==> src/rtl/apb_bridge_pkg.sv <==
// Shared types and constants for the AHB-to-APB bridge controller.
// State encoding, default bus widths and AHB response codes.
package apb_bridge_pkg;

  localparam int AW_DEF   = 32;
  localparam int DW_DEF   = 32;
  localparam int NSLV_DEF = 3;

  localparam logic RESP_OKAY  = 1'b0;
  localparam logic RESP_ERROR = 1'b1;

  typedef enum logic [2:0] {
    ST_IDLE   = 3'd0,
    ST_WWAIT  = 3'd1,
    ST_SETUP  = 3'd2,
    ST_ACCESS = 3'd3,
    ST_ERR1   = 3'd4,
    ST_ERR2   = 3'd5
  } state_t;

endpackage

==> src/rtl/apb_timeout_cnt.sv <==
// Counts APB ACCESS wait cycles; expired pulses on the cycle that would reach TIMEOUT_CYC.
// Only instantiated when APB_TIMEOUT_EN is defined.
module apb_timeout_cnt #(
  parameter int TIMEOUT_CYC = 255
) (
  input  logic clk,
  input  logic rst_n,
  input  logic clr,
  input  logic inc,
  output logic expired
);

  localparam int CW = $clog2(TIMEOUT_CYC + 1);
  localparam logic [CW-1:0] LAST = CW'(TIMEOUT_CYC - 1);

  logic [CW-1:0] cnt_q;

  // Combinational so the FSM leaves ACCESS after exactly TIMEOUT_CYC waited cycles.
  assign expired = inc && (cnt_q == LAST);

  always_ff @(posedge clk or negedge rst_n) begin
    if (!rst_n) begin
      cnt_q <= '0;
    end else if (clr) begin
      cnt_q <= '0;
    end else if (inc && !expired) begin
      cnt_q <= cnt_q + CW'(1);
    end
  end

endmodule

==> src/rtl/apb_bridge_fsm_param.sv <==
// AHB-to-APB bridge controller: one APB transfer at a time, wait states, PSLVERR and decode errors.
// Optional ACCESS timeout is enabled by defining APB_TIMEOUT_EN.
module apb_bridge_fsm_param
  import apb_bridge_pkg::*;
#(
  parameter int AW          = AW_DEF,
  parameter int DW          = DW_DEF,
  parameter int NSLV        = NSLV_DEF,
  parameter int TIMEOUT_CYC = 255
) (
  input  logic            Hclk,
  input  logic            Hresetn,
  input  logic            valid,
  input  logic            Hwrite,
  input  logic [AW-1:0]   Haddr,
  input  logic [DW-1:0]   Hwdata,
  input  logic [NSLV-1:0] tempselx,
  output logic            Hreadyout,
  output logic            Hresp,
  output logic [DW-1:0]   Hrdata,
  output logic [AW-1:0]   Paddr,
  output logic [DW-1:0]   Pwdata,
  output logic            Pwrite,
  output logic [NSLV-1:0] Pselx,
  output logic            Penable,
  input  logic            Pready,
  input  logic            Pslverr,
  input  logic [DW-1:0]   Prdata
);

  if (TIMEOUT_CYC < 1) begin : g_bad_timeout
    $error("TIMEOUT_CYC must be at least 1");
  end

  state_t          state_q, state_d;
  logic [NSLV-1:0] sel_q;
  logic            ready_st;
  logic            sel_ok;
  logic            accept;
  logic            tmo_expired;

  function automatic logic is_onehot(input logic [NSLV-1:0] v);
    return (v != '0) && ((v & (v - NSLV'(1))) == '0);
  endfunction

  // ERR2 already drives Hreadyout=1, so it accepts the next address phase like IDLE.
  assign ready_st = (state_q == ST_IDLE) || (state_q == ST_ERR2);
  assign sel_ok   = is_onehot(tempselx);
  assign accept   = ready_st && valid && sel_ok;

`ifdef APB_TIMEOUT_EN
  apb_timeout_cnt #(
    .TIMEOUT_CYC (TIMEOUT_CYC)
  ) u_tmo (
    .clk     (Hclk),
    .rst_n   (Hresetn),
    .clr     (state_q == ST_SETUP),
    .inc     ((state_q == ST_ACCESS) && !Pready),
    .expired (tmo_expired)
  );
`else
  assign tmo_expired = 1'b0;
`endif

  always_ff @(posedge Hclk or negedge Hresetn) begin
    if (!Hresetn) begin
      state_q <= ST_IDLE;
    end else begin
      state_q <= state_d;
    end
  end

  always_comb begin
    state_d = state_q;
    unique case (state_q)
      ST_IDLE, ST_ERR2: begin
        if (!valid)       state_d = ST_IDLE;
        else if (!sel_ok) state_d = ST_ERR1;
        else if (Hwrite)  state_d = ST_WWAIT;
        else              state_d = ST_SETUP;
      end
      ST_WWAIT: state_d = ST_SETUP;
      ST_SETUP: state_d = ST_ACCESS;
      ST_ACCESS: begin
        if (Pready)           state_d = Pslverr ? ST_ERR1 : ST_IDLE;
        else if (tmo_expired) state_d = ST_ERR1;
        else                  state_d = ST_ACCESS;
      end
      ST_ERR1: state_d = ST_ERR2;
      default: state_d = ST_IDLE;
    endcase
  end

  always_comb begin
    Hreadyout = ready_st;
    Hresp     = ((state_q == ST_ERR1) || (state_q == ST_ERR2)) ? RESP_ERROR : RESP_OKAY;
    Pselx     = ((state_q == ST_SETUP) || (state_q == ST_ACCESS)) ? sel_q : '0;
    Penable   = (state_q == ST_ACCESS);
  end

  // Capture registers: APB address/direction/data hold between transfers.
  always_ff @(posedge Hclk or negedge Hresetn) begin
    if (!Hresetn) begin
      Paddr  <= '0;
      Pwrite <= 1'b0;
      sel_q  <= '0;
      Pwdata <= '0;
      Hrdata <= '0;
    end else begin
      if (accept) begin
        Paddr  <= Haddr;
        Pwrite <= Hwrite;
        sel_q  <= tempselx;
      end
      if (state_q == ST_WWAIT) begin
        Pwdata <= Hwdata;
      end
      if ((state_q == ST_ACCESS) && Pready && !Pslverr && !Pwrite) begin
        Hrdata <= Prdata;
      end
    end
  end

endmodule

==> config.mk <==
export PLATFORM = ihp-sg13g2
export DESIGN_NAME = apb_bridge_fsm_param
export DESIGN_NICKNAME = d
export VERILOG_FILES = /design/src/rtl/apb_bridge_pkg.sv /design/src/rtl/apb_timeout_cnt.sv /design/src/rtl/apb_bridge_fsm_param.sv
export SDC_FILE = /design/constraint.sdc
export NUM_CORES = 1
export LEC_CHECK = 0
export BUFFER_PORTS_ARGS = -buffer_cell sg13g2_buf_4
export CORE_AREA = 18 18 191 194
export CTS_CLUSTER_DIAMETER = 150
export DETAILED_ROUTE_END_ITERATION = 10
export DIE_AREA = 0 0 209 212
export PLACE_DENSITY = 0.45
export REMOVE_ABC_BUFFERS = 1
export SLEW_MARGIN = 20
export SYNTH_ARGS = -nofsm -noshare
export SYNTH_HDL_FRONTEND = slang
export SYNTH_HIERARCHICAL = 1
export SYNTH_SLANG_ARGS = --single-unit
export TNS_END_PERCENT = 30
==> constraint.sdc <==
create_clock -name Hclk -period 1.9 [get_ports Hclk]
set_clock_uncertainty 0.15 [all_clocks]
set_input_delay 0.285 -clock Hclk [delete_from_list [all_inputs] [get_ports Hclk]]
set_output_delay 0.285 -clock Hclk [all_outputs]
set_load 0.02 [all_outputs]
==> impl_table.tex, run 1 <==
\begin{tabular}{lr}
\hline
Metric & Value \\
\hline
\multicolumn{2}{l}{\textbf{Floorplanning}} \\
\quad Die H & 212 um \\
\quad Die width & 209 um \\
\quad Taps Inserted & 0 \\
\quad Placement Rows & 46 \\
\quad IO Count & 208 \\
\quad Starting Density & 24.57\% \\
\quad Die area & 44310 um2 \\
\quad Core box area & 29960 um2 \\
\multicolumn{2}{l}{\textbf{Place}} \\
\quad GPL Wtd Cong & 0.5570 \\
\quad IO Port Bufs & 207 \\
\quad Sum of net half-perimeters after detailed placement & 14.46 mm \\
\quad Setup Slack @ Placement & 0.2986 ns \\
\quad Post-placement cell area & 10560 um2 \\
\multicolumn{2}{l}{\textbf{Timing}} \\
\quad Slew @ Worst Pin & 0.2295 ns \\
\quad RSZ-0062 raised after global routing & no \\
\quad Number of max-fanout violations in the final report & 1 \\
\quad Tmin final & 1.573 ns \\
\quad Worst Setup Slack, final & 0.3272 ns \\
\quad Worst slew margin & 90.85\% \\
\quad Fmax & 635.8 MHz \\
\quad Final number of setup-violating endpoints & 0 \\
\quad Tcrit/Tclk final & 82.78\% \\
\quad Aggregate negative setup slack & 0 ns \\
\quad Endpoints failing hold & 0 \\
\quad Max-slew violation count & 0 \\
\quad WHS & 0.02839 ns \\
\multicolumn{2}{l}{\textbf{Worst setup path}} \\
\quad Worst-path cell chain & nor2b\_2 > nand3\_1 > nor3\_2 > buf\_2 > buf\_1 > mux2\_2 \\
\quad Worst Path Arrival & 1.61 ns \\
\quad Critical Path RT & 1.94 ns \\
\quad Cell depth of the worst flop-to-flop path & 6 \\
\quad Largest stage delay on the critical path & 0.25 ns \\
\quad Category of the worst setup path capture point & register \\
\quad Crit-path max FO & 8 \\
\quad Worst Setup Path Type & register to register \\
\quad Startpoint kind of the worst setup timing path & register \\
\quad CP max stage cell & sg13g2\_dfrbpq\_1 \\
\multicolumn{2}{l}{\textbf{Power and ir drop}} \\
\quad Reg power frac & 48.3\% \\
\quad Reported leakage power & 1.232 uW \\
\quad Switch Pwr & 2370 uW \\
\quad Overall power after layout & 9934 uW \\
\quad Net switching share of the total power & 23.86\% \\
\quad Worst ir drop on vdd & 0.006775 V \\
\quad Part of the total power dissipated in the clock network & 19.3\% \\
\quad Internal cell power & 7563 uW \\
\quad Combinational Power Share & 32.4\% \\
\quad Pwr Density & 808.6 nW/um2 \\
\multicolumn{2}{l}{\textbf{CTS}} \\
\quad Worst-Skew Late Latency & 0.29 ns \\
\quad Number of buffers inserted during clock tree synthesis & 17 \\
\quad Clock root buffer master & sg13g2\_buf\_8 \\
\quad Clock transition at the registers of the reported paths & 0.03 ns \\
\quad Hold buffers post-CTS & 13 \\
\quad Number of setup buffers added after CTS & 0 \\
\quad Resize count post-CTS & 0 \\
\quad Maximum root-to-sink buffer count & 2 \\
\quad Clock tree from TritonCTS & built \\
\quad CTS H-tree lvls & 4 \\
\quad Number of clock sinks & 103 \\
\multicolumn{2}{l}{\textbf{Detailed routing}} \\
\quad Number of antenna-violating nets in the routed design & 0 \\
\quad Count of vias placed by the detailed router & 2933 \\
\quad WL Metal3 & 8.419 mm \\
\quad Wirelength per Cell & 31.42 um \\
\quad Final wirelength & 17.85 mm \\
\quad Number of DRC violations after detailed-routing iteration 0 & 72 \\
\quad Via/cell ratio & 5.164 \\
\quad Metal4 wire len & 3 um \\
\quad \# DRC & 0 \\
\quad 1st-pass router iterations & 4 \\
\quad Metal2 Routed Length & 9.425 mm \\
\multicolumn{2}{l}{\textbf{Finish}} \\
\quad Share of layout cells above drive strength 1 & 42.08\% \\
\quad Fill cell instance count of the final layout & 1762 \\
\quad Area Growth Syn to Fin & 66.86\% \\
\quad Post-route cell area & 12290 um2 \\
\quad Antenna diodes & 0 \\
\quad Final nets & 666 \\
\multicolumn{2}{l}{\textbf{Synth}} \\
\quad Synth Warn \# & 3 \\
\quad Portion of the post-synthesis area used by sequential elements & 68.53\% \\
\quad Flip-flop and latch count after synthesis & 103 \\
\quad Unique cell type count in the Yosys netlist & 21 \\
\quad Yosys top cell area share & 68.53\% \\
\quad Mean area per synthesized cell & 29.10 um2 \\
\quad Post-synth design cell area & 7363 um2 \\
\quad Cell count after synthesis & 253 \\
\quad Yosys top cell by area & sg13g2\_dfrbpq\_1 \\
\quad Largest cells by area after synthesis & sg13g2\_dfrbpq\_1 (69\%), sg13g2\_mux2\_1 (24\%), sg13g2\_buf\_8 (0.96\%) \\
\multicolumn{2}{l}{\textbf{Min path}} \\
\quad Class of the worst hold path & input port to register \\
\quad Worst Hold Depth & 2 \\
\multicolumn{2}{l}{\textbf{Global routing}} \\
\quad Initial antenna violation count & 0 \\
\quad Global Route Usage Sum & 5.400\% \\
\quad Global-route wire length before repair & 25.88 mm \\
\quad Remaining Overflow, GRT & 0 \\
\quad Via count of the first global-routing pass & 3316 \\
\quad Largest net degree at the start of global routing & 17 \\
\multicolumn{2}{l}{\textbf{Status}} \\
\quad Failing checks & fanout limit \\
\quad Status & finished, violations left \\
\multicolumn{2}{l}{\textbf{Job}} \\
\quad \# Max-Cap Violations & 0 \\
\hline
\end{tabular}
## path summary, 6_finish.rpt
| kind | to | slack, ns | from |
|---|---|---|---|
| hold reg to reg | sel_q[2] | 0.15 | sel_q[2] |
| setup / recovery | Hrdata[0] | 0.33 | state_q[1] |
| setup reg to reg | Hrdata[0] | 0.33 | state_q[1] |
| max in group asynchronous | Paddr[30] | 1.06 | Hresetn |
| hold / removal | Paddr[22] | 0.03 | Haddr[22] |
| min in group asynchronous | Hrdata[3] | 0.15 | Hresetn |
## kinds of logic after synthesis
family	count (synthesis)	share of synthesized area, %
mux	99	24.45
xor+xnor	2	0.3943
flops	103	68.53
buf+inv	13	1.971
simple gates	26	3.253
compound gates	10	1.404
## synthesized netlist by cell type
cell type / instances
sg13g2_dfrbpq_1: 103
sg13g2_nor2b_2: 1
sg13g2_a21o_1: 3
sg13g2_buf_1: 3
sg13g2_a21oi_1: 1
sg13g2_nor2b_1: 3
sg13g2_nor3_2: 2
sg13g2_nand3_1: 4
sg13g2_xnor2_1: 2
sg13g2_buf_8: 3
sg13g2_mux2_2: 2
sg13g2_and2_1: 5
sg13g2_nor2_1: 4
sg13g2_mux2_1: 97
sg13g2_nand2_1: 4
sg13g2_buf_2: 4
sg13g2_inv_1: 3
sg13g2_o21ai_1: 5
sg13g2_a22oi_1: 1
sg13g2_nand2b_1: 1
sg13g2_or2_1: 2
## sequential cells by signal, summed over array words and instances, names as in the netlist
name / flops
Paddr: 32
Hrdata: 32
state_q: 3
sel_q: 3
Pwrite: 1
Pwdata: 32
## placed cells by master, fill, tap and decap left out, drive strengths merged, types with 3 or more instances in the layout
cell type / instances
buf: 259
nor2: 4
dlygate4sd3: 57
o21ai: 5
mux2: 99
nand2: 4
dfrbpq: 103
a21o: 3
nor2b: 4
and2: 5
nand3: 4
inv: 12
## per-stage QoR
| stage | std cells | util (%) |
|---|---|---|
| floorplan | 243 | - |
| global placement | 485 | 35.23 |
| detailed placement | 485 | 35.23 |
| CTS | 524 | 38.60 |
| global route | 568 | 41.00 |
| finish | 568 | 41.00 |
## power groups by stage
stage	clock [uW]	sequential (uW)	combinational, uW
5_1_grt	2050	4890	3440
3_3_place_gp	0	4840	3220
6_report	1920	4800	3220
4_1_cts	1970	4820	3230
2_1_floorplan	0	5280	991
3_5_place_dp	0	4830	3200
## worst max-delay path, delay by kind of cell (launching register included)
family / cells / cell delay [ns]
muxes: 1 / 0.23
DFF: 1 / 0.25
and+or+nand+nor: 3 / 0.45
buffers and inverters: 2 / 0.40
## area by class of cell
cell class                 count  area (um2)  area share (%)
multi-input combinational    137        2172           17.68
sequential                   103        5046           41.07
clock inverter                 9       48.99          0.3988
inverter                       3       16.33          0.1329
timing repair buffer         299        4253           34.62
clock buffer                  17       749.3           6.100
## routing by layer
layer	global-route usage (%)	part of all wire (%)	up-vias
Metal4	0	0.017	0
Metal5	0	0	-
Metal2	12.89	53	1329
Metal3	9.136	47	4
Metal1	-	-	1600
Power figures use the tool's default switching activity.
==> run 2, diff against run 1 <==
--- a/config.mk
+++ b/config.mk
@@ -5,12 +5,13 @@
 export SDC_FILE = /design/constraint.sdc
 export NUM_CORES = 1
 export LEC_CHECK = 0
+export ABC_AREA = 1
 export BUFFER_PORTS_ARGS = -buffer_cell sg13g2_buf_4
-export CORE_AREA = 18 18 191 194
+export CORE_AREA = 18 18 199 202
 export CTS_CLUSTER_DIAMETER = 150
 export DETAILED_ROUTE_END_ITERATION = 10
-export DIE_AREA = 0 0 209 212
-export PLACE_DENSITY = 0.45
+export DIE_AREA = 0 0 217 220
+export PLACE_DENSITY = 0.44
 export REMOVE_ABC_BUFFERS = 1
 export SLEW_MARGIN = 20
 export SYNTH_ARGS = -nofsm -noshare
==> constraint.sdc (replaced) <==
create_clock -name Hclk -period 1.45 [get_ports Hclk]
set_clock_uncertainty 0.15 [all_clocks]
set_input_delay 0.2175 -clock Hclk [delete_from_list [all_inputs] [get_ports Hclk]]
set_output_delay 0.2175 -clock Hclk [all_outputs]
set_load 0.02 [all_outputs]
==> run 2 against run 1 <==
  * Core utilization up 0.29 points
  * Flip-flop and latch count stayed put
  * First-iteration DRC count up 33%
  * Register-to-register slack got worse by 0.20 ns
  * Die area grew 7.7%
  * Sequential share of layout area down 3.8 points
  * The flow still finishes with violations (fanout limit)
  * Synthesized cell count grew 58%
  * Sequential power up 29%
  * Area after synthesis up 9.1%
  * Largest power group unchanged
  * Setup slack worse by 0.24 ns
  * Critical path type is now input port to register
  * Cell area is 10% higher
  * Count of clock-buffer cells in the layout stayed put
==> impl_table.tex, run 2 <==
\begin{tabular}{lr}
\hline
Metric & Value \\
\hline
\multicolumn{2}{l}{\textbf{Status}} \\
\quad Status & finished, violations left \\
\quad Failing checks & fanout limit \\
\multicolumn{2}{l}{\textbf{Place}} \\
\quad Sum of net half-perimeters after detailed placement & 16.92 mm (+17\%) \\
\quad Post-placement cell area & 11080 um2 (+5.0\%) \\
\quad Setup Slack @ Placement & 0.05679 ns (-0.2418 ns) \\
\quad IO Port Bufs & 207 (unchanged) \\
\quad GPL Wtd Cong & 0.5536 (-0.61\%) \\
\quad Placed instance count & 643 (+33\%) \\
\multicolumn{2}{l}{\textbf{CTS}} \\
\quad Maximum root-to-sink buffer count & 2 (unchanged) \\
\quad Clock tree from TritonCTS & built \\
\quad Clock root buffer master & sg13g2\_buf\_8 \\
\quad Number of setup buffers added after CTS & 0 (unchanged) \\
\quad Number of clock sinks & 103 (unchanged) \\
\quad Worst-Skew Late Latency & 0.30 ns (about the same) \\
\quad Clock transition at the registers of the reported paths & 0.03 ns (about the same) \\
\quad Number of buffers inserted during clock tree synthesis & 17 (unchanged) \\
\quad CTS H-tree lvls & 4 (unchanged) \\
\multicolumn{2}{l}{\textbf{Floorplanning}} \\
\quad IO Count & 208 (unchanged) \\
\quad Die width & 217 um (+3.8\%) \\
\quad Core box area & 32750 um2 (+9.3\%) \\
\quad Placement Rows & 48 (+4.3\%) \\
\quad Starting Density & 24.53\% (-0.039 points) \\
\quad Die area & 47740 um2 (+7.7\%) \\
\quad Taps Inserted & 0 (unchanged) \\
\quad Die H & 220 um (+3.8\%) \\
\multicolumn{2}{l}{\textbf{Finish}} \\
\quad Most common cell after layout, fill and taps aside & sg13g2\_buf\_4 \\
\quad Final std cells w/o fill & 769 (+35\%) \\
\quad Commonest non-fill, non-tap cells in the layout & sg13g2\_buf\_4 (210), sg13g2\_dfrbpq\_1 (103), sg13g2\_dlygate4sd3\_1 (100), sg13g2\_nand2\_1 (85), sg13g2\_inv\_1 (46) \\
\quad Regs by FF count & Hrdata x32, Paddr x32, Pwdata x32 \\
\quad Post-route cell area & 13520 um2 (+10\%) \\
\quad Final nets & 867 (+30\%) \\
\quad Antenna diodes & 0 (unchanged) \\
\quad Final core utilization & 41.29\% (+0.29 points) \\
\quad Share of layout cells above drive strength 1 & 35.89\% (-6.2 points) \\
\quad Area Growth Syn to Fin & 68.29\% \\
\multicolumn{2}{l}{\textbf{Synth}} \\
\quad Ys flop type & sg13g2\_dfrbpq\_1 \\
\quad Largest family of logic cells by synthesized area & simple AND/OR/NAND/NOR gates \\
\quad Portion of the post-synthesis area used by sequential elements & 62.80\% (-5.7 points) \\
\quad Post-synth design cell area & 8034 um2 (+9.1\%) \\
\quad Simple-Gate Fraction of Synth Area & 17.89\% (+15 points) \\
\quad Flip-flop and latch count after synthesis & 103 (unchanged) \\
\quad Largest cells by area after synthesis & sg13g2\_dfrbpq\_1 (63\%), sg13g2\_nand2\_1 (7.7\%), sg13g2\_mux2\_1 (7.2\%) \\
\quad Mean area per synthesized cell & 20.14 um2 (-31\%) \\
\quad Post-synthesis compound-gate area fraction & 3.952\% (+2.5 points) \\
\quad Share of synthesized area spent on multiplexers & 7.227\% (-17 points) \\
\quad Library cell with the highest instance count after synthesis & sg13g2\_dfrbpq\_1 \\
\quad Unique cell type count in the Yosys netlist & 20 (-4.8\%) \\
\quad Yosys top cell area share & 62.80\% (-5.7 points) \\
\quad Xor and xnor area share after synthesis & 0\% (-0.39 points) \\
\quad Synth Warn \# & 3 (unchanged) \\
\quad Most common library cells after synthesis & sg13g2\_dfrbpq\_1 (103), sg13g2\_nand2\_1 (85), sg13g2\_inv\_1 (37), sg13g2\_nand3\_1 (36) \\
\quad Cell count after synthesis & 399 (+58\%) \\
\quad Yosys top cell by area & sg13g2\_dfrbpq\_1 \\
\multicolumn{2}{l}{\textbf{Detailed routing}} \\
\quad Via/cell ratio & 4.932 (-4.5\%) \\
\quad \# DRC & 0 (unchanged) \\
\quad Metal4 wire len & 28 um (+830\%) \\
\quad Number of antenna-violating nets in the routed design & 0 (unchanged) \\
\quad WL Metal3 & 9.995 mm (+19\%) \\
\quad Metal2 Routed Length & 11.08 mm (+18\%) \\
\quad Count of vias placed by the detailed router & 3793 (+29\%) \\
\quad Final wirelength & 21.10 mm (+18\%) \\
\quad Wirelength per Cell & 27.44 um (-13\%) \\
\quad Number of DRC violations after detailed-routing iteration 0 & 96 (+33\%) \\
\quad 1st-pass router iterations & 4 (unchanged) \\
\multicolumn{2}{l}{\textbf{Worst setup path}} \\
\quad Category of the worst setup path capture point & register \\
\quad Cell depth of the worst flop-to-flop path & 8 (+2) \\
\quad FF-to-FF setup slack & 0.13 ns (-0.20 ns) \\
\quad Worst Path Arrival & 1.39 ns (-0.22 ns) \\
\quad Crit-path max FO & 8 (unchanged) \\
\quad Critical Path RT & 1.48 ns (-0.46 ns) \\
\quad Reg-to-reg critical path startpoint & state\_q[0] \\
\quad Worst Setup Path Type & input port to register \\
\quad Startpoint kind of the worst setup timing path & input port \\
\quad RR Endpoint & Paddr[19] \\
\multicolumn{2}{l}{\textbf{Timing}} \\
\quad Worst Setup Slack, final & 0.08752 ns (-0.2397 ns) \\
\quad Final number of setup-violating endpoints & 0 (unchanged) \\
\quad RSZ-0062 raised after global routing & no \\
\quad Tmin final & 1.362 ns \\
\quad Fmax & 734.0 MHz \\
\quad Tcrit/Tclk final & 93.96\% \\
\quad Max-slew violation count & 0 (unchanged) \\
\quad Endpoints failing hold & 0 (unchanged) \\
\quad WHS & 0.03928 ns (+0.01088 ns) \\
\quad Number of max-fanout violations in the final report & 1 (unchanged) \\
\quad Worst slew margin & 90.66\% (-0.19 points) \\
\quad Slew @ Worst Pin & 0.2341 ns (+0.004645 ns) \\
\multicolumn{2}{l}{\textbf{Min path}} \\
\quad Class of the worst hold path & input port to register \\
\quad Endpoint of the worst hold-timing path & sel\_q[2] \\
\quad Worst Hold Depth & 4 (+2) \\
\quad HP Start & tempselx[2] \\
\multicolumn{2}{l}{\textbf{Job}} \\
\quad \# Max-Cap Violations & 0 (unchanged) \\
\multicolumn{2}{l}{\textbf{Power and ir drop}} \\
\quad Pwr Density & 950.7 nW/um2 (+18\%) \\
\quad Worst ir drop on vdd & 0.01002 V (+48\%) \\
\quad Reported leakage power & 1.338 uW (+8.6\%) \\
\multicolumn{2}{l}{\textbf{Global routing}} \\
\quad Remaining Overflow, GRT & 0 (unchanged) \\
\quad Initial antenna violation count & 0 (unchanged) \\
\quad Largest net degree at the start of global routing & 17 (unchanged) \\
\quad Global-route wire length before repair & 31.80 mm (+23\%) \\
\quad Global Route Usage Sum & 5.968\% (+0.57 points) \\
\quad Via count of the first global-routing pass & 4362 (+32\%) \\
\hline
\end{tabular}
[run 2: what timing repair did]
item,CTS,global route
hold endpoints to repair,102,0
setup endpoints to repair,0,7
hold buffers,100,0
resized for setup,0,2
[run 2: worst max path at each step]
stage,from,endpoint,slack [ns],depth (start not counted)
after floorplan,state_q[0],Paddr[0],-0.62,7
after global placement,state_q[0],sel_q[1],0.06,8
after detailed placement,state_q[0],Paddr[14],0.06,8
after CTS,state_q[0],Paddr[14],0.05,8
after global routing,state_q[0],Paddr[17],0.01,8
final,tempselx[1],Paddr[24],0.09,9
[run 2: area by class of cell]
cell class	instances	area, um2
fillers	1969	19230
repair buffers	366	5126
flip-flops and latches	103	5046
multi-input cells	235	2335
clock buffers	17	749.3
inverters	39	215.9
clock inverters	9	48.99
[run 2: per-stage QoR]
step | total power, uW | setup TNS (ns)
after floorplan | 7916 | -32.05
after global placement | 10230 | 0
after detailed placement | 10240 | 0
after CTS | 13000 | 0
after global routing | 13470 | 0
final | 12850 | 0
[run 2: power breakdown]
part	switching [uW]	total (uW)	internal (uW)
Clock	853	2520	1670
Sequential	524	6180	5650
Combinational	1930	4150	2220
Total	3300	12900	9550
[run 2: cells by family (layout without fill, tap and decap cells)]
| kind of cell | after synthesis | count (layout) |
|---|---|---|
| simple gates | 168 | 168 |
| flops | 103 | 103 |
| buf+inv | 61 | 431 |
| compound gates | 35 | 35 |
| mux | 32 | 32 |
[run 2: critical path, stage by stage]
cell and delay, ns:
sg13g2_dlygate4sd3_1 0.36, sg13g2_buf_4 0.08, sg13g2_inv_1 0.04, sg13g2_nand3_1 0.10
sg13g2_nand2_1 0.10, sg13g2_buf_2 0.14, sg13g2_buf_1 0.17, sg13g2_nand3_1 0.11
sg13g2_nand2_1 0.05
[run 2: routing by layer]
metal	part of all wire [%]	up-vias	global-route usage (%)
Metal1	-	2092	-
Metal2	53	1693	14.18
Metal3	47	8	10.14
Metal4	0.13	0	0
Metal5	0	-	0
==> run 3, diff against run 2 <==
--- a/config.mk
+++ b/config.mk
@@ -7,11 +7,11 @@
 export LEC_CHECK = 0
 export ABC_AREA = 1
 export BUFFER_PORTS_ARGS = -buffer_cell sg13g2_buf_4
-export CORE_AREA = 18 18 199 202
+export CORE_AREA = 18 18 148 151
 export CTS_CLUSTER_DIAMETER = 150
 export DETAILED_ROUTE_END_ITERATION = 10
-export DIE_AREA = 0 0 217 220
-export PLACE_DENSITY = 0.44
+export DIE_AREA = 0 0 166 169
+export PLACE_DENSITY = 0.79
 export REMOVE_ABC_BUFFERS = 1
 export SLEW_MARGIN = 20
 export SYNTH_ARGS = -nofsm -noshare
==> run 3 against run 2 <==
  * The run still ends with fanout limit unresolved
  * Critical path type unchanged
  * Final cell count is the same
  * Cell area decreased by 2.8%
  * Combinational power is 1% higher
  * Clock power is 38% lower
  * Highest routed layer is now Metal5
  * Setup slack worse by 0.036 ns
  * Non-clock buffer count unchanged
  * Core utilization is 38 points higher
==> impl_table.tex, run 3 (synthesis gave the netlist of run 2 again) <==
\begin{tabular}{lr}
\hline
Metric & Value \\
\hline
\multicolumn{2}{l}{\textbf{Status}} \\
\quad Status & finished, violations left \\
\quad Failing checks & fanout limit \\
\multicolumn{2}{l}{\textbf{CTS}} \\
\quad Worst-Skew Late Latency & 0.33 ns (+0.03 ns) \\
\quad Clock root buffer master & sg13g2\_buf\_4 \\
\quad Number of buffers inserted during clock tree synthesis & 17 (unchanged) \\
\quad Number of setup buffers added after CTS & 0 (unchanged) \\
\quad Clock transition at the registers of the reported paths & 0.04 ns (about the same) \\
\quad Clock tree from TritonCTS & built \\
\quad CTS H-tree lvls & 4 (unchanged) \\
\quad Maximum root-to-sink buffer count & 2 (unchanged) \\
\quad Number of clock sinks & 103 (unchanged) \\
\multicolumn{2}{l}{\textbf{Timing}} \\
\quad Number of max-fanout violations in the final report & 1 (unchanged) \\
\quad WHS & 0.02182 ns (-0.01745 ns) \\
\quad Worst Setup Slack, final & 0.05143 ns (-0.03608 ns) \\
\quad Slew @ Worst Pin & 0.2245 ns (-0.009655 ns) \\
\quad Final number of setup-violating endpoints & 0 (unchanged) \\
\quad Max-slew violation count & 0 (unchanged) \\
\quad Aggregate negative setup slack & 0 ns (unchanged) \\
\quad Tcrit/Tclk final & 96.45\% (+2.5 points) \\
\quad Tmin final & 1.399 ns (+0.03608 ns) \\
\quad Endpoints failing hold & 0 (unchanged) \\
\quad Worst slew margin & 91.05\% (+0.38 points) \\
\quad Fmax & 715.0 MHz (-2.6\%) \\
\multicolumn{2}{l}{\textbf{Worst setup path}} \\
\quad Startpoint kind of the worst setup timing path & input port \\
\quad Worst Path Arrival & 1.46 ns (+0.07 ns) \\
\quad Critical Path RT & 1.51 ns (+0.03 ns) \\
\quad Worst Setup Path Type & input port to register \\
\quad Crit-path max FO & 8 (unchanged) \\
\quad Category of the worst setup path capture point & register \\
\quad FF-to-FF setup slack & 0.12 ns (about the same) \\
\multicolumn{2}{l}{\textbf{Place}} \\
\quad GPL Wtd Cong & 0.5985 (+8.1\%) \\
\quad Sum of net half-perimeters after detailed placement & 15.49 mm (-8.4\%) \\
\quad IO Port Bufs & 207 (unchanged) \\
\quad Setup Slack @ Placement & 0.1196 ns (+0.06280 ns) \\
\multicolumn{2}{l}{\textbf{Global routing}} \\
\quad Largest net degree at the start of global routing & 17 (unchanged) \\
\quad Metal4 usage & 0.3122\% (+0.31 points) \\
\quad Routing usage on Metal2 & 29.31\% (+15 points) \\
\quad Global-route wire length before repair & 34.08 mm (+7.2\%) \\
\quad Via count of the first global-routing pass & 4469 (+2.5\%) \\
\quad Global Route Metal3 Usage & 16.01\% (+5.9 points) \\
\quad Initial antenna violation count & 0 (unchanged) \\
\quad Busiest layer in global routing & Metal2 \\
\quad Global Route Usage Sum & 10.98\% (+5.0 points) \\
\quad Remaining Overflow, GRT & 0 (unchanged) \\
\multicolumn{2}{l}{\textbf{Finish}} \\
\quad Area Growth Syn to Fin & 63.62\% \\
\quad Total area of multi-input combinational cells & 2335 um2 (unchanged) \\
\quad Commonest non-fill, non-tap cells in the layout & sg13g2\_buf\_4 (209), sg13g2\_dfrbpq\_1 (103), sg13g2\_dlygate4sd3\_1 (101), sg13g2\_nand2\_1 (85), sg13g2\_inv\_1 (46) \\
\quad Regs by FF count & Hrdata x32, Paddr x32, Pwdata x32 \\
\quad Final core utilization & 78.92\% (+38 points) \\
\quad Antenna diodes & 0 (unchanged) \\
\quad Fill cell instance count of the final layout & 579 (-71\%) \\
\quad Share of layout cells above drive strength 1 & 35.76\% (-0.13 points) \\
\quad Final nets & 867 (unchanged) \\
\quad Most common cell after layout, fill and taps aside & sg13g2\_buf\_4 \\
\quad FF+latch area & 5046 um2 (unchanged) \\
\multicolumn{2}{l}{\textbf{Floorplanning}} \\
\quad Core box area & 16660 um2 (-49\%) \\
\quad Starting Density & 48.24\% (+24 points) \\
\quad Placement Rows & 34 (-29\%) \\
\quad Die H & 169 um (-23\%) \\
\quad Die area & 28050 um2 (-41\%) \\
\quad IO Count & 208 (unchanged) \\
\quad Die width & 166 um (-24\%) \\
\quad Taps Inserted & 0 (unchanged) \\
\multicolumn{2}{l}{\textbf{Job}} \\
\quad \# Max-Cap Violations & 0 (unchanged) \\
\multicolumn{2}{l}{\textbf{Detailed routing}} \\
\quad Wirelength per Cell & 29.37 um (+7.0\%) \\
\quad Via/cell ratio & 5.414 (+9.8\%) \\
\quad Number of DRC violations after detailed-routing iteration 0 & 208 (+120\%) \\
\quad Metal4 wire len & 606 um (+2100\%) \\
\quad \# DRC & 0 (unchanged) \\
\quad Number of antenna-violating nets in the routed design & 0 (unchanged) \\
\quad Count of vias placed by the detailed router & 4163 (+9.8\%) \\
\quad Final wirelength & 22.59 mm (+7.0\%) \\
\quad 1st-pass router iterations & 4 (unchanged) \\
\quad Metal2 Routed Length & 12.47 mm (+13\%) \\
\quad WL Metal3 & 9.460 mm (-5.4\%) \\
\multicolumn{2}{l}{\textbf{Power and ir drop}} \\
\quad Worst ir drop on vdd & 0.03784 V (+280\%) \\
\quad Pwr Density & 911.2 nW/um2 (-4.2\%) \\
\quad Overall power after layout & 11980 uW (-6.8\%) \\
\quad Reported leakage power & 0.3745 uW (-72\%) \\
\multicolumn{2}{l}{\textbf{Min path}} \\
\quad Class of the worst hold path & input port to register \\
\hline
\end{tabular}
run 3: cell types whose count changed in the layout (fill, tap and decap cells not counted), sizes merged:
cell,change
buf,-1
dlygate4sd3,+1
run 3: critical path: stages:
cell	delay, ns
sg13g2_dlygate4sd3_1	0.39
sg13g2_buf_4	0.10
sg13g2_inv_1	0.06
sg13g2_nand3_1	0.13
sg13g2_nand2_1	0.10
sg13g2_buf_2	0.14
sg13g2_buf_2	0.14
sg13g2_nand3_1	0.12
sg13g2_nand2_1	0.07
run 3: worst paths after layout:
path | start | cells after the start | endpoint
setup / recovery | tempselx[0] | 9 | Paddr[4]
hold / removal | Pready | 4 | state_q[1]
setup reg to reg | state_q[2] | 7 | Hrdata[4]
hold reg to reg | sel_q[1] | 2 | sel_q[1]
max in group asynchronous | Hresetn | 4 | Hrdata[26]
min in group asynchronous | Hresetn | 2 | Paddr[25]
run 3: metrics by stage:
step	instances	instance area, um2
floorplan	377	7597
global placement	642	11050
detailed placement	642	11050
CTS	769	13140
global route	769	13150
finish	769	13150
run 3: report_power, final:
part           switching, uW  internal (uW)
Combinational           2000           2200
Clock                    695            851
Sequential               575           5650
Total                   3270           8700
run 3: cell type report:
type	count	area share (%)
flip-flops and latches	103	38.39
clock inverters	9	0.3727
multi-input cells	235	17.76
clock buffers	17	2.981
repair buffers	366	38.85
inverters	39	1.643
run 3: routing by layer:
| metal | share of wire [%] | vias to the layer above |
|---|---|---|
| Metal1 | - | 2097 |
| Metal4 | 2.7 | 2 |
| Metal5 | 0.22 | - |
| Metal3 | 42 | 103 |
| Metal2 | 55 | 1961 |
run 3: repair_timing:
item,in CTS,in global routing
hold endpoints to repair,106,0
resized for setup,0,4
endpoints found under the setup margin,0,28
hold buffers,101,0
